`src/rtl/branch_pkg.sv`:
```
// ============================================================================
// Module  : branch_pkg
// Brief   : funct3 encodings, BHT counter type and index helper for branch_resolve_unit
// Revision: 1.0 - initial release
// ============================================================================
`default_nettype none

package branch_pkg;

  localparam logic [2:0] F3_BEQ  = 3'b000;
  localparam logic [2:0] F3_BNE  = 3'b001;
  localparam logic [2:0] F3_BLT  = 3'b100;
  localparam logic [2:0] F3_BGE  = 3'b101;
  localparam logic [2:0] F3_BLTU = 3'b110;
  localparam logic [2:0] F3_BGEU = 3'b111;

  typedef logic [1:0] br_ctr_t;

  localparam br_ctr_t CTR_INIT_DEFAULT = 2'b01;

  // Word-aligned PC bits select the counter; depth is a power of two.
  function automatic logic [31:0] bht_index(input logic [63:0] pc, input int unsigned depth);
    logic [63:0] v_mask;
    v_mask = 64'(depth) - 64'd1;
    return 32'((pc >> 2) & v_mask);
  endfunction

endpackage

`default_nettype wire

```
`src/rtl/branch_cmp.sv`:
```
// ============================================================================
// Module  : branch_cmp
// Brief   : Combinational XLEN-wide branch condition evaluation and funct3 decode
// Revision: 1.0 - initial release
// ============================================================================
`default_nettype none

module branch_cmp
  import branch_pkg::*;
#(
  parameter int unsigned XLEN = 32
) (
  input  logic [XLEN-1:0] rs1,
  input  logic [XLEN-1:0] rs2,
  input  logic [2:0]      f3,
  output logic            taken,
  output logic            illegal
);

  always_comb begin
    taken   = 1'b0;
    illegal = 1'b0;
    case (f3)
      F3_BEQ:  taken = (rs1 == rs2);
      F3_BNE:  taken = (rs1 != rs2);
      F3_BLT:  taken = ($signed(rs1) <  $signed(rs2));
      F3_BGE:  taken = ($signed(rs1) >= $signed(rs2));
      F3_BLTU: taken = (rs1 <  rs2);
      F3_BGEU: taken = (rs1 >= rs2);
      default: illegal = 1'b1;
    endcase
  end

endmodule

`default_nettype wire

```
`src/rtl/branch_resolve_unit.sv`:
```
// ============================================================================
// Module  : branch_resolve_unit
// Brief   : Registered branch resolution with redirect/mispredict, 2-bit BHT,
//           optional statistics counters enabled by BRANCH_STATS_EN
// Revision: 1.0 - initial release
// ============================================================================
`default_nettype none

module branch_resolve_unit
  import branch_pkg::*;
#(
  parameter int unsigned XLEN      = 32,
  parameter int unsigned BHT_DEPTH = 64,
  parameter br_ctr_t     CTR_INIT  = CTR_INIT_DEFAULT
) (
  input  logic            clk,
  input  logic            rst_n,
  input  logic            in_valid,
  output logic            in_ready,
  input  logic [XLEN-1:0] in_pc,
  input  logic [XLEN-1:0] in_rs1,
  input  logic [XLEN-1:0] in_rs2,
  input  logic [2:0]      in_f3,
  input  logic [XLEN-1:0] in_imm,
  input  logic            in_pred_taken,
  input  logic            flush,
  output logic            out_valid,
  input  logic            out_ready,
  output logic            out_taken,
  output logic [XLEN-1:0] out_redirect,
  output logic            out_mispredict,
  output logic            out_illegal,
  input  logic [XLEN-1:0] pq_pc,
  output logic            pq_taken,
  output logic [31:0]     stat_branches,
  output logic [31:0]     stat_mispred
);

  localparam int unsigned     c_idx_w   = $clog2(BHT_DEPTH);
  localparam logic [XLEN-1:0] c_pc_step = XLEN'(4);

  logic              w_cmp_taken;
  logic              w_cmp_illegal;
  logic              w_accept;
  logic              w_train;
  logic [XLEN-1:0]   w_redirect;
  logic [c_idx_w-1:0] w_in_idx;
  logic [c_idx_w-1:0] w_pq_idx;

  logic              r_out_valid;
  logic              r_taken;
  logic [XLEN-1:0]   r_redirect;
  logic              r_mispredict;
  logic              r_illegal;
  logic [c_idx_w-1:0] r_idx;
  br_ctr_t           r_bht [BHT_DEPTH];

  branch_cmp #(.XLEN(XLEN)) u_cmp (
    .rs1     (in_rs1),
    .rs2     (in_rs2),
    .f3      (in_f3),
    .taken   (w_cmp_taken),
    .illegal (w_cmp_illegal)
  );

  assign in_ready   = ~r_out_valid | out_ready;
  assign w_accept   = in_valid & in_ready;
  assign w_train    = r_out_valid & out_ready & ~flush & ~r_illegal;
  assign w_redirect = w_cmp_taken ? (in_pc + in_imm) : (in_pc + c_pc_step);
  assign w_in_idx   = c_idx_w'(bht_index(64'(in_pc), BHT_DEPTH));
  assign w_pq_idx   = c_idx_w'(bht_index(64'(pq_pc), BHT_DEPTH));

  // Flush has priority over a same-cycle accept: the incoming branch is dropped.
  always_ff @(posedge clk) begin
    if (!rst_n) begin
      r_out_valid  <= 1'b0;
      r_taken      <= 1'b0;
      r_redirect   <= '0;
      r_mispredict <= 1'b0;
      r_illegal    <= 1'b0;
      r_idx        <= '0;
    end else if (flush) begin
      r_out_valid <= 1'b0;
    end else if (w_accept) begin
      r_out_valid  <= 1'b1;
      r_taken      <= w_cmp_taken;
      r_redirect   <= w_redirect;
      r_mispredict <= ~w_cmp_illegal & (w_cmp_taken ^ in_pred_taken);
      r_illegal    <= w_cmp_illegal;
      r_idx        <= w_in_idx;
    end else if (out_ready) begin
      r_out_valid <= 1'b0;
    end
  end

  always_ff @(posedge clk) begin
    if (!rst_n) begin
      for (int i = 0; i < int'(BHT_DEPTH); i++) begin
        r_bht[i] <= CTR_INIT;
      end
    end else if (w_train) begin
      if (r_taken) begin
        if (r_bht[r_idx] != 2'b11) r_bht[r_idx] <= r_bht[r_idx] + 2'd1;
      end else begin
        if (r_bht[r_idx] != 2'b00) r_bht[r_idx] <= r_bht[r_idx] - 2'd1;
      end
    end
  end

  // Read of the array is pre-update, so a same-cycle training write is not visible.
  assign pq_taken = r_bht[w_pq_idx][1];

  assign out_valid      = r_out_valid;
  assign out_taken      = r_taken;
  assign out_redirect   = r_redirect;
  assign out_mispredict = r_mispredict;
  assign out_illegal    = r_illegal;

`ifdef BRANCH_STATS_EN
  logic [31:0] r_stat_branches;
  logic [31:0] r_stat_mispred;

  always_ff @(posedge clk) begin
    if (!rst_n) begin
      r_stat_branches <= '0;
      r_stat_mispred  <= '0;
    end else if (w_train) begin
      if (r_stat_branches != 32'hFFFF_FFFF) r_stat_branches <= r_stat_branches + 32'd1;
      if (r_mispredict && (r_stat_mispred != 32'hFFFF_FFFF)) r_stat_mispred <= r_stat_mispred + 32'd1;
    end
  end

  assign stat_branches = r_stat_branches;
  assign stat_mispred  = r_stat_mispred;
`else
  assign stat_branches = '0;
  assign stat_mispred  = '0;
`endif

endmodule

`default_nettype wire

```
`config.mk`:
```
export PLATFORM = asap7
export DESIGN_NAME = branch_resolve_unit
export DESIGN_NICKNAME = d
export VERILOG_FILES = /design/src/rtl/branch_pkg.sv /design/src/rtl/branch_cmp.sv /design/src/rtl/branch_resolve_unit.sv
export SDC_FILE = /design/constraint.sdc
export NUM_CORES = 1
export LEC_CHECK = 0
export BUFFER_PORTS_ARGS = -buffer_cell BUFx2_ASAP7_75t_R
export CAP_MARGIN = 20
export CELL_PAD_IN_SITES_DETAIL_PLACEMENT = 1
export CELL_PAD_IN_SITES_GLOBAL_PLACEMENT = 1
export CORE_ASPECT_RATIO = 0.6
export CORE_MARGIN = 0.75
export CORE_UTILIZATION = 45
export CORNER = TC
export DETAILED_ROUTE_END_ITERATION = 12
export HOLD_SLACK_MARGIN = 2.0
export PLACE_DENSITY_LB_ADDON = 0.12
export SETUP_SLACK_MARGIN = 30.0
export SYNTH_ARGS = -nofsm -noshare
export SYNTH_HDL_FRONTEND = slang
export SYNTH_SLANG_ARGS = --single-unit
```
`constraint.sdc`:
```
# times in ps, capacitances in fF
create_clock -name clk -period 705 [get_ports clk]
set_clock_uncertainty 10 [all_clocks]
set_input_delay 176.25 -clock clk [delete_from_list [all_inputs] [get_ports clk]]
set_output_delay 176.25 -clock clk [all_outputs]
set_load 3 [all_outputs]
```
==> results of run 1 <==
==> synthesized netlist by cell type (2+ instances only) <==
cell type	instances	area share [%]
OA211x2	147	7.9
AND5x1	8	0.43
XOR2x2	57	4.2
BUFx2	172	5.8
AOI211x1	15	1.2
OA222x2	3	0.24
NAND2x1	241	9.7
AO32x1	4	0.22
AO22x1	2	0.12
AOI22x1	2	0.13
OR3x1	103	4.2
DFFHQNx1	176	24
INVx1	180	3.6
BUFx3	10	0.40
NOR3x1	8	0.59
AO21x1	190	7.7
AND3x2	3	0.14
AND2x2	100	4.0
NOR2x1	16	0.65
OA22x2	2	0.13
AND3x1	90	3.6
OR5x1	8	0.43
AOI21x1	9	0.48
OR2x2	24	0.97
OR4x1	5	0.24
AO222x2	2	0.16
MAJx2	49	3.0
OAI22x1	2	0.13
BUFx6f	6	0.40
AO221x1	3	0.20
OA21x2	111	5.2
FAx1	2	0.19
NAND2x2	16	1.1
XNOR2x2	49	3.6
AND4x1	19	0.89
BUFx12f	4	0.48
OAI21x1	57	3.1
AND4x2	2	0.11
NAND3x1	4	0.30
==> final timing paths <==
path,end,cells after the start,slack [ps],from
hold / removal,out_illegal$_SDFFE_PN0P_,1,57,out_illegal$_SDFFE_PN0P_
setup reg to reg,r_bht[17][0]$_SDFFCE_PN1P_,11,58,flop
setup / recovery,pq_taken,9,37,pq_pc[3]
hold reg to reg,out_illegal$_SDFFE_PN0P_,1,57,out_illegal$_SDFFE_PN0P_
==> cells by family after synthesis <==
kind of cell             after synthesis  share of synthesized area (%)
AO/OA/AOI/OAI                        552                          27.20
XOR/XNOR                             106                          7.838
adder cells (fa/ha/maj)               51                          3.153
buffers and inverters                374                          10.78
flip-flops                           176                          23.66
other                                  1                        0.02017
AND/OR/NAND/NOR                      647                          27.35
==> power groups by stage <==
stage,logic (uW),registers [uW],clock network (uW)
6_report,269,311,363
5_1_grt,282,310,374
4_1_cts,268,311,365
3_5_place_dp,267,319,0
3_3_place_gp,263,319,0
2_1_floorplan,224,316,0
==> critical path, cell delays in order <==
cell and delay, ps:
BUFx2 21, BUFx10 36, OA211x2 59, OR3x1 37, AND3x1 22, OR3x1 29
OA21x2 18, AO21x1 21, BUFx2 24
==> layer usage <==
layer	vias up	GRT usage (%)	routed length [um]
M1	6584	-	-
M2	9741	31.86	2601
M3	1045	22.31	2484
M4	205	3.904	540
M5	0	3.145	191
M6	0	0	0
M7	-	0	0
==> cell type report <==
type                            count  area share [%]
Multi-Input combinational cell   1356           60.93
Sequential cell                   176           22.01
Timing Repair Buffer              203           6.923
Inverter                          181           3.405
Clock buffer                       25           3.143
Tap cell                          156           1.950
Tie cell                           64           1.200
Clock inverter                      6          0.4436
==> stage by stage <==
stage | total power (uW) | hold slack, ps | instance area [um2] | std cells | utilization [%]
2_1_floorplan | 540.7 | 48.84 | 219.7 | 1970 | -
3_3_place_gp | 582.4 | 56.63 | 224.3 | 2134 | 47.36
3_5_place_dp | 585.9 | 55.83 | 224.5 | 2135 | 47.39
4_1_cts | 943.3 | 56.80 | 232.8 | 2166 | 49.16
5_1_grt | 965.8 | 60.54 | 233.3 | 2167 | 49.26
6_report | 942.9 | 56.85 | 233.3 | 2167 | 49.26
==> state kept, by name (all words and copies together) (netlist names), named ones only <==
register / count
out_redirect: 32
out_illegal: 1
out_mispredict: 1
r_bht: 128
r_idx: 6
out_valid: 1
out_taken: 1
==> repair_timing <==
action                                  4_1_cts  5_1_grt
resized for setup                             0        2
endpoints found under the hold margin         0        0
endpoints found under the setup margin        0        1
==> metrics.csv, run 1 <==
stage,metric,value,unit
outcome,status,"complete, no violations",
power_and_ir_drop,p_leak,0.2149,uW
routing,wl_per_cell,2.684,um
grt,grt_pass1_wl,8728,um
power_and_ir_drop,power.density,4041,nW/um2
die,ioPinCount,271,
synthesis,yosysUniqueCellTypes,45,
run,maxCapViolCount,0,
timing,drv_slew,0,
timing,finalCritPeriodShare,94.72,%
routing,vias_per_cell,8.110,
placement,post-place-ws,38.24,ps
grt,grt_pass1_vias,16390,
placement,gp_congestion,0.5955,
routing,drcViolationCount,0,
cts,postCtsSetupBuffers,0,
placement,dp_hpwl,4183,um
worst_setup_path,path_class,input port to primary output,
routing,firstDrtPassIters,5,
worst_setup_path,crit_required,519,ps
die,die_x,29.84,um
cts,postCtsHoldBufs,0,
die,start_util,45.79,%
routing,drt-initial-drc-count,367,
power_and_ir_drop,p_switching,294.7,uW
synthesis,synth_ff_type,DFFHQNx1,
worst_setup_path,cp_data_arrival_time,482,ps
power_and_ir_drop,swShare,31.26,%
synthesis,syn_avg_cell_area,0.1137,um2
die,die_h,18.51,um
final_layout,drive_gt1_share,40.03,%
routing,ant_nets,0,
die,core-area,473.7,um2
grt,overflow,0,
timing,relSlewSlack,16.56,%
timing,setup_viol,0,
cts,clock-root-buffer,BUFx8,
power_and_ir_drop,p_seq_share,33.0,%
min_path,min_path_type,flop to flop,
synthesis,yosysWarnings,1,
timing,rsz0062_at_grt,no,
die,rows,62,
final_layout,antenna_cells,0,
cts,clk_latency,83,ps
synthesis,synth_seq_cells,176,
power_and_ir_drop,vdd_drop_max,2402,uV
routing,routed_wl,5817,um
worst_setup_path,cp_max_fo,62,
power_and_ir_drop,p_int,647.9,uW
synthesis,syn_area,216.9,um2
final_layout,nets,2170,
synthesis,syn_inst,1907,
worst_setup_path,start_kind,input port,
timing,fmax,1498,MHz
synthesis,ys_seq_area_share,23.66,%
timing,tightest_slew,267.0,ps
cts,cts_made_buffers,17,
final_layout,mostFrequentLayoutCells,"NAND2x1 (241), AO21x1 (189), BUFx2 (180)",
final_layout,register_area,51.35,um2
power_and_ir_drop,clockPowerShare,38.5,%
die,dieArea,552.3,um2
timing,post-route-min-period,667.8,ps
worst_setup_path,worstSetupEndpointType,primary output,
cts,clkSinkCount,176,
power_and_ir_drop,combPwrFrac,28.6,%
final_layout,area_growth,7.575,%
timing,hold_viol,0,
placement,port_buffers,180,
synthesis,async_flop_share,0,%
final_layout,final_common_cell,NAND2x1,
cts,clock_path_buffers,2,
timing,setup_tns,0,ps
final_layout,fillers,3379,
cts,cts_max_level,4,
routing,vias,17580,
cts,path_clk_slew,14,ps
grt,grtUsageTotal,12.50,%
cts,cts_tree,done,
final_layout,multiInputGateArea,142.2,um2
grt,grt_max_degree,140,
timing,worst_slack,37.22,ps
No activity file was read; power rests on OpenSTA's default activity.
==> run 2: changes to the inputs <==
--- a/config.mk
+++ b/config.mk
@@ -14,6 +14,7 @@
 export CORE_UTILIZATION = 45
 export CORNER = TC
 export DETAILED_ROUTE_END_ITERATION = 12
+export GPL_TIMING_DRIVEN = 0
 export HOLD_SLACK_MARGIN = 2.0
 export PLACE_DENSITY_LB_ADDON = 0.12
 export SETUP_SLACK_MARGIN = 30.0
==> run 2 against run 1 <==
Sequential share of layout area is 1.0 points lower. Clock-buffer cell count is 1 lower. Via count is 9.6% higher. Sequential cell count stayed put. Critical path type unchanged. Critical endpoint unchanged. Highest routed layer is now M6. Final cell count is 7.2% higher. Combinational power is 9.7% higher.
==> metrics.csv, run 2 (same netlist as run 1, synthesis figures left out) <==
stage,metric,value,unit,change
outcome,status,"complete, no violations",,unchanged
cts,clkSinkCount,176,,unchanged
timing,worst_slack,43.08,ps,was 37.22 ps
timing,setup_tns,0,ps,unchanged
placement,port_buffers,168,,was 180
cts,clock-root-buffer,BUFx8,,unchanged
power_and_ir_drop,p_seq_share,32.0,%,was 33.0%
cts,clock_path_buffers,2,,unchanged
die,core-area,473.7,um2,unchanged
final_layout,final_common_cell,BUFx2,,was NAND2x1
final_layout,fillers,3528,,was 3379
power_and_ir_drop,p_leak,0.2333,uW,was 0.2149 uW
timing,rsz0062_at_grt,no,,unchanged
cts,clk_latency,85,ps,was 83 ps
placement,dp_hpwl,5563,um,was 4183 um
placement,gp_congestion,0.6569,,was 0.5955
power_and_ir_drop,p_switching,308.1,uW,was 294.7 uW
routing,wl_m2,2929,um,was 2601 um
worst_setup_path,worstSetupEndpointType,primary output,,unchanged
grt,grtUsageTotal,14.84,%,was 12.50%
timing,finalCritPeriodShare,93.89,%,was 94.72%
final_layout,nets,2328,,was 2170
power_and_ir_drop,p_int,654.0,uW,was 647.9 uW
timing,tightest_slew,104.4,ps,was 267.0 ps
die,dieArea,552.3,um2,unchanged
grt,grt_pass1_wl,10060,um,was 8728 um
timing,relSlewSlack,67.39,%,was 16.56%
timing,fmax,1511,MHz,was 1498 MHz
routing,route.m4.wl,1029,um,was 540 um
final_layout,drive_gt1_share,44.23,%,was 40.03%
routing,routed_wl,6912,um,was 5817 um
routing,drt-initial-drc-count,511,,was 367
worst_setup_path,path_class,input port to primary output,,unchanged
power_and_ir_drop,combPwrFrac,30.7,%,was 28.6%
final_layout,largest_reg_flops,128,,unchanged
final_layout,mostFrequentLayoutCells,"BUFx2 (341), NAND2x1 (241), AO21x1 (190)",,"was NAND2x1 (241), AO21x1 (189), BUFx2 (180)"
power_and_ir_drop,clockPowerShare,37.3,%,was 38.5%
cts,cts_made_buffers,17,,unchanged
power_and_ir_drop,vdd_drop_max,2195,uV,was 2402 uV
timing,post-route-min-period,661.9,ps,was 667.8 ps
cts,path_clk_slew,14,ps,about the same
routing,vias,19260,,was 17580
cts,postCtsSetupBuffers,0,,unchanged
cts,cts_max_level,4,,unchanged
worst_setup_path,cp_data_arrival_time,476,ps,was 482 ps
cts,postCtsHoldBufs,0,,unchanged
die,start_util,45.79,%,unchanged
grt,grt_max_degree,17,,was 140
grt,grt_pass1_vias,17360,,was 16390
die,ioPinCount,271,,unchanged
worst_setup_path,start_kind,input port,,unchanged
final_layout,antenna_cells,0,,unchanged
cts,post_cts_resized,0,,unchanged
placement,post-place-ws,52.30,ps,was 38.24 ps
final_layout,area_growth,12.79,%,was 7.575%
min_path,min_path_type,flop to flop,,unchanged
timing,setup_viol,0,,unchanged
routing,maxUsedRoutingLayer,M6,,was M5
power_and_ir_drop,power.density,3933,nW/um2,was 4041 nW/um2
die,die_h,18.51,um,unchanged
grt,overflow,0,,unchanged
cts,cts_tree,done,,unchanged
routing,drcViolationCount,0,,unchanged
timing,drv_slew,0,,unchanged
timing,hold_viol,0,,unchanged
die,rows,62,,unchanged
worst_setup_path,cp_max_fo,10,,was 62
routing,firstDrtPassIters,4,,was 5
routing,vias_per_cell,8.285,,was 8.110
routing,route.m3.wl,2753,um,was 2484 um
routing,wl_per_cell,2.974,um,was 2.684 um
routing,ant_nets,0,,unchanged
final_layout,regMostFlops,r_bht,,unchanged
worst_setup_path,crit_required,519,ps,about the same
die,die_x,29.84,um,unchanged
power_and_ir_drop,swShare,32.02,%,was 31.26%
final_layout,finalNonFillerCells,2324,,was 2167
placement,place_inst,2294,,was 2135
run,maxCapViolCount,0,,unchanged
run 2: layout make-up:
cell class	instances	area [um2]	share of cell area, %
Inverter	181	7.932	3.242
Sequential cell	176	51.32	20.98
Buffer	193	15.45	6.317
Clock buffer	24	7.130	2.914
Multi-Input combinational cell	1356	142.2	58.10
Timing Repair Buffer	168	12.25	5.006
Tie cell	64	2.799	1.144
Clock inverter	6	1.064	0.4350
Tap cell	156	4.549	1.859
run 2: per-stage QoR:
step	instance area, um2	power, uW	hold slack (ps)	utilization (%)
after floorplan	219.7	540.7	48.84	-
final	244.7	962.3	56.60	51.65
after global routing	244.7	982.1	58.18	51.65
after detailed placement	236.5	607.6	53.42	49.92
after CTS	244.7	958.9	54.71	51.65
after global placement	236.5	604.8	52.88	49.92
run 2: per-layer routing:
| layer | vias to the layer above | GRT usage [%] |
|---|---|---|
| M7 | - | 0 |
| M6 | 0 | 0.4737 |
| M5 | 8 | 2.621 |
| M4 | 257 | 6.280 |
| M3 | 1568 | 24.66 |
| M2 | 10520 | 39.11 |
| M1 | 6899 | - |
run 2: path summary, 6_finish.rpt:
path         slack (ps)                          to                     start  depth (start not counted)
min reg2reg          57    out_illegal$_SDFFE_PN0P_  out_illegal$_SDFFE_PN0P_                          1
max reg2reg         136  r_bht[49][0]$_SDFFCE_PN1P_                      flop                         14
min                  57    out_illegal$_SDFFE_PN0P_  out_illegal$_SDFFE_PN0P_                          1
max                  43                    pq_taken                  pq_pc[2]                         10
run 2: worst max-delay path, stage by stage:
cell and delay, ps:
BUFx2 25, INVx1 31, BUFx2 42, OA211x2 45, OA21x2 24, AO21x1 27, AO21x1 27, OA21x2 26
AO21x1 22, BUFx2 25
run 2: power by group through the flow:
stage | logic, uW | registers [uW] | clock network, uW
2_1_floorplan | 224 | 316 | 0
3_3_place_gp | 288 | 317 | 0
3_5_place_dp | 291 | 317 | 0
4_1_cts | 292 | 309 | 359
5_1_grt | 306 | 308 | 368
6_report | 295 | 308 | 359
==> run 3: changes to the inputs <==
==> constraint.sdc (replaced) <==
# times in ps, capacitances in fF
create_clock -name clk -period 630 [get_ports clk]
set_clock_uncertainty 10 [all_clocks]
set_input_delay 157.5 -clock clk [delete_from_list [all_inputs] [get_ports clk]]
set_output_delay 157.5 -clock clk [all_outputs]
set_load 3 [all_outputs]
==> run 3 against run 2 <==
Highest routed layer unchanged. Worst setup slack worse by 9.5 ps. Clock-buffer cell count did not move. Hold slack improved by 0.19 ps. Clock power increased by 12%. Combinational power up 12%. Cell area rose by 0.12%. Final cell count stayed put. Register-to-register slack worse by 79 ps. Non-clock buffer count unchanged. First-iteration DRC count decreased by 2.0%. Sequential cell count unchanged. Global-route usage stayed put.
==> metrics.csv, run 3 (same netlist as run 1, synthesis figures left out) <==
stage,metric,value,unit,change
outcome,status,"complete, no violations",,unchanged
placement,gp_congestion,0.6569,,unchanged
cts,cts_made_buffers,17,,unchanged
worst_setup_path,slowest_stage,OA211x2,,unchanged
routing,vias_per_cell,8.255,,was 8.285
grt,grt-busiest-layer,M2,,unchanged
placement,port_buffers,168,,unchanged
timing,post-route-min-period,596.4,ps,
min_path,min_path_type,flop to flop,,unchanged
final_layout,area_growth,12.93,%,was 12.79%
worst_setup_path,crit_required,463,ps,was 519 ps
timing,setup_viol,0,,unchanged
final_layout,drive_gt1_share,44.28,%,was 44.23%
routing,drcViolationCount,0,,unchanged
grt,use_m3,24.66,%,unchanged
die,core-area,473.7,um2,unchanged
cts,clk_latency,85,ps,about the same
die,die_h,18.51,um,unchanged
timing,tightest_slew,104.0,ps,was 104.4 ps
routing,firstDrtPassIters,4,,unchanged
cts,clock_path_buffers,2,,unchanged
worst_setup_path,path_buf_inv,4,,unchanged
placement,post-place-ws,-3.947,ps,was 52.30 ps
timing,hold_viol,0,,unchanged
routing,drt-initial-drc-count,501,,was 511
timing,finalCritPeriodShare,94.67,%,
final_layout,nets,2328,,unchanged
timing,drv_slew,0,,unchanged
cts,cts_tree,done,,unchanged
run,maxCapViolCount,0,,unchanged
cts,cts_max_level,4,,unchanged
final_layout,fillers,3527,,was 3528
routing,wl_per_cell,2.973,um,was 2.974 um
power_and_ir_drop,vdd_drop_max,2460,uV,was 2195 uV
final_layout,final_common_cell,BUFx2,,unchanged
worst_setup_path,cp_max_fo,10,,unchanged
timing,worst_slack,33.56,ps,was 43.08 ps
grt,m4_usage,6.280,%,unchanged
die,rows,62,,unchanged
routing,vias,19190,,was 19260
power_and_ir_drop,power.density,4396,nW/um2,was 3933 nW/um2
die,start_util,45.79,%,unchanged
grt,grt_pass1_vias,17360,,unchanged
final_layout,regMostFlops,r_bht,,unchanged
routing,ant_nets,0,,unchanged
routing,routed_wl,6909,um,was 6912 um
cts,path_clk_slew,14,ps,about the same
grt,grt_max_degree,17,,unchanged
final_layout,largest_reg_flops,128,,unchanged
die,dieArea,552.3,um2,unchanged
grt,grtUsageTotal,14.84,%,unchanged
worst_setup_path,worstSetupEndpointType,primary output,,unchanged
cts,clkSinkCount,176,,unchanged
final_layout,mostFrequentLayoutCells,"BUFx2 (336), NAND2x1 (241), AO21x1 (190)",,"was BUFx2 (341), NAND2x1 (241), AO21x1 (190)"
die,die_x,29.84,um,unchanged
cts,clock-root-buffer,BUFx8,,unchanged
timing,relSlewSlack,67.49,%,was 67.39%
final_layout,antenna_cells,0,,unchanged
grt,grt_pass1_wl,10060,um,unchanged
final_layout,register_area,51.32,um2,unchanged
timing,fmax,1677,MHz,
worst_setup_path,cp_slowest_stage_delay,40,ps,was 45 ps
cts,postCtsSetupBuffers,0,,unchanged
worst_setup_path,start_kind,input port,,unchanged
power_and_ir_drop,p_leak,0.2338,uW,was 0.2333 uW
timing,whs,56.79,ps,was 56.60 ps
grt,use_m2,39.11,%,unchanged
worst_setup_path,path_cells,"BUFx2, INVx2, BUFx4f, OA211x2, OA21x2, AO21x1, AO21x1, OA21x2, AO21x1, BUFx2",,"was BUFx2, INVx1, BUFx2, OA211x2, OA21x2, AO21x1, AO21x1, OA21x2, AO21x1, BUFx2"
die,ioPinCount,271,,unchanged
timing,rsz0062_at_grt,no,,unchanged
worst_setup_path,crit_family,compound AO/OA/AOI/OAI gates,,unchanged
final_layout,fin_util,51.71,%,was 51.65%
worst_setup_path,crit_path_frequent_cell,AO21x1,,
grt,overflow,0,,unchanged
worst_setup_path,cp_data_arrival_time,429,ps,was 476 ps
placement,dp_hpwl,5563,um,unchanged
final_layout,multiInputGateArea,142.2,um2,unchanged
worst_setup_path,path_class,input port to primary output,,unchanged
==> run 3: final timing paths <==
check                                start                          to  slack [ps]  depth (start not counted)
setup / recovery                  pq_pc[2]                    pq_taken          34                         10
hold reg to reg   out_illegal$_SDFFE_PN0P_    out_illegal$_SDFFE_PN0P_          57                          1
setup reg to reg                      flop  r_bht[49][0]$_SDFFCE_PN1P_          57                         14
hold / removal    out_illegal$_SDFFE_PN0P_    out_illegal$_SDFFE_PN0P_          57                          1
==> run 3: worst reg2reg max path, stage by stage, from the launching register on <==
cell	delay, ps
DFFHQNx1	63
INVx1	31
BUFx2	44
OA211x2	46
OR3x1	29
OA211x2	38
OR3x1	35
AND3x2	28
OR5x1	53
OA21x2	27
BUFx3	30
AND4x2	36
BUFx12f	35
NAND2x2	33
OA21x2	24
==> run 3: final cells by class <==
type | instances | area share (%)
buffer | 193 | 6.423
clock buffer | 24 | 2.911
clock inverter | 6 | 0.4345
inverter | 181 | 3.244
multi-input combinational | 1356 | 58.04
sequential | 176 | 20.95
tap | 156 | 1.857
tie | 64 | 1.143
timing repair buffer | 168 | 5.000
==> run 3: through the flow <==
step	setup TNS [ps]	power [uW]	cells	area, um2
2_1_floorplan	0	605.1	1970	219.7
3_3_place_gp	-3.808	676.8	2294	236.5
3_5_place_dp	-6.662	679.9	2294	236.5
4_1_cts	0	1073	2324	244.7
5_1_grt	0	1100	2324	244.9
6_report	0	1077	2324	244.9
==> run 3: power by group <==
group          switching (uW)  internal (uW)  total, uW  leakage, uW
registers                3.94            341        345       0.0383
clock network             154            247        401       0.0120
logic                     186            144        331        0.183
total                     344            732       1080        0.234
==> run 3: per-layer routing <==
| layer | up-vias | wire, um |
|---|---|---|
| M4 | 253 | 987 |
| M6 | 0 | 25 |
| M3 | 1533 | 2743 |
| M2 | 10490 | 2979 |
| M7 | - | 0 |
| M1 | 6899 | - |
| M5 | 8 | 174 |
==> run 3: repair_timing <==
item                                    CTS  global route
gates resized for setup                   5             8
hold buffers                              0             0
endpoints found under the hold margin     0             0
gates cloned                              0             0
endpoints found under the setup margin    1             1
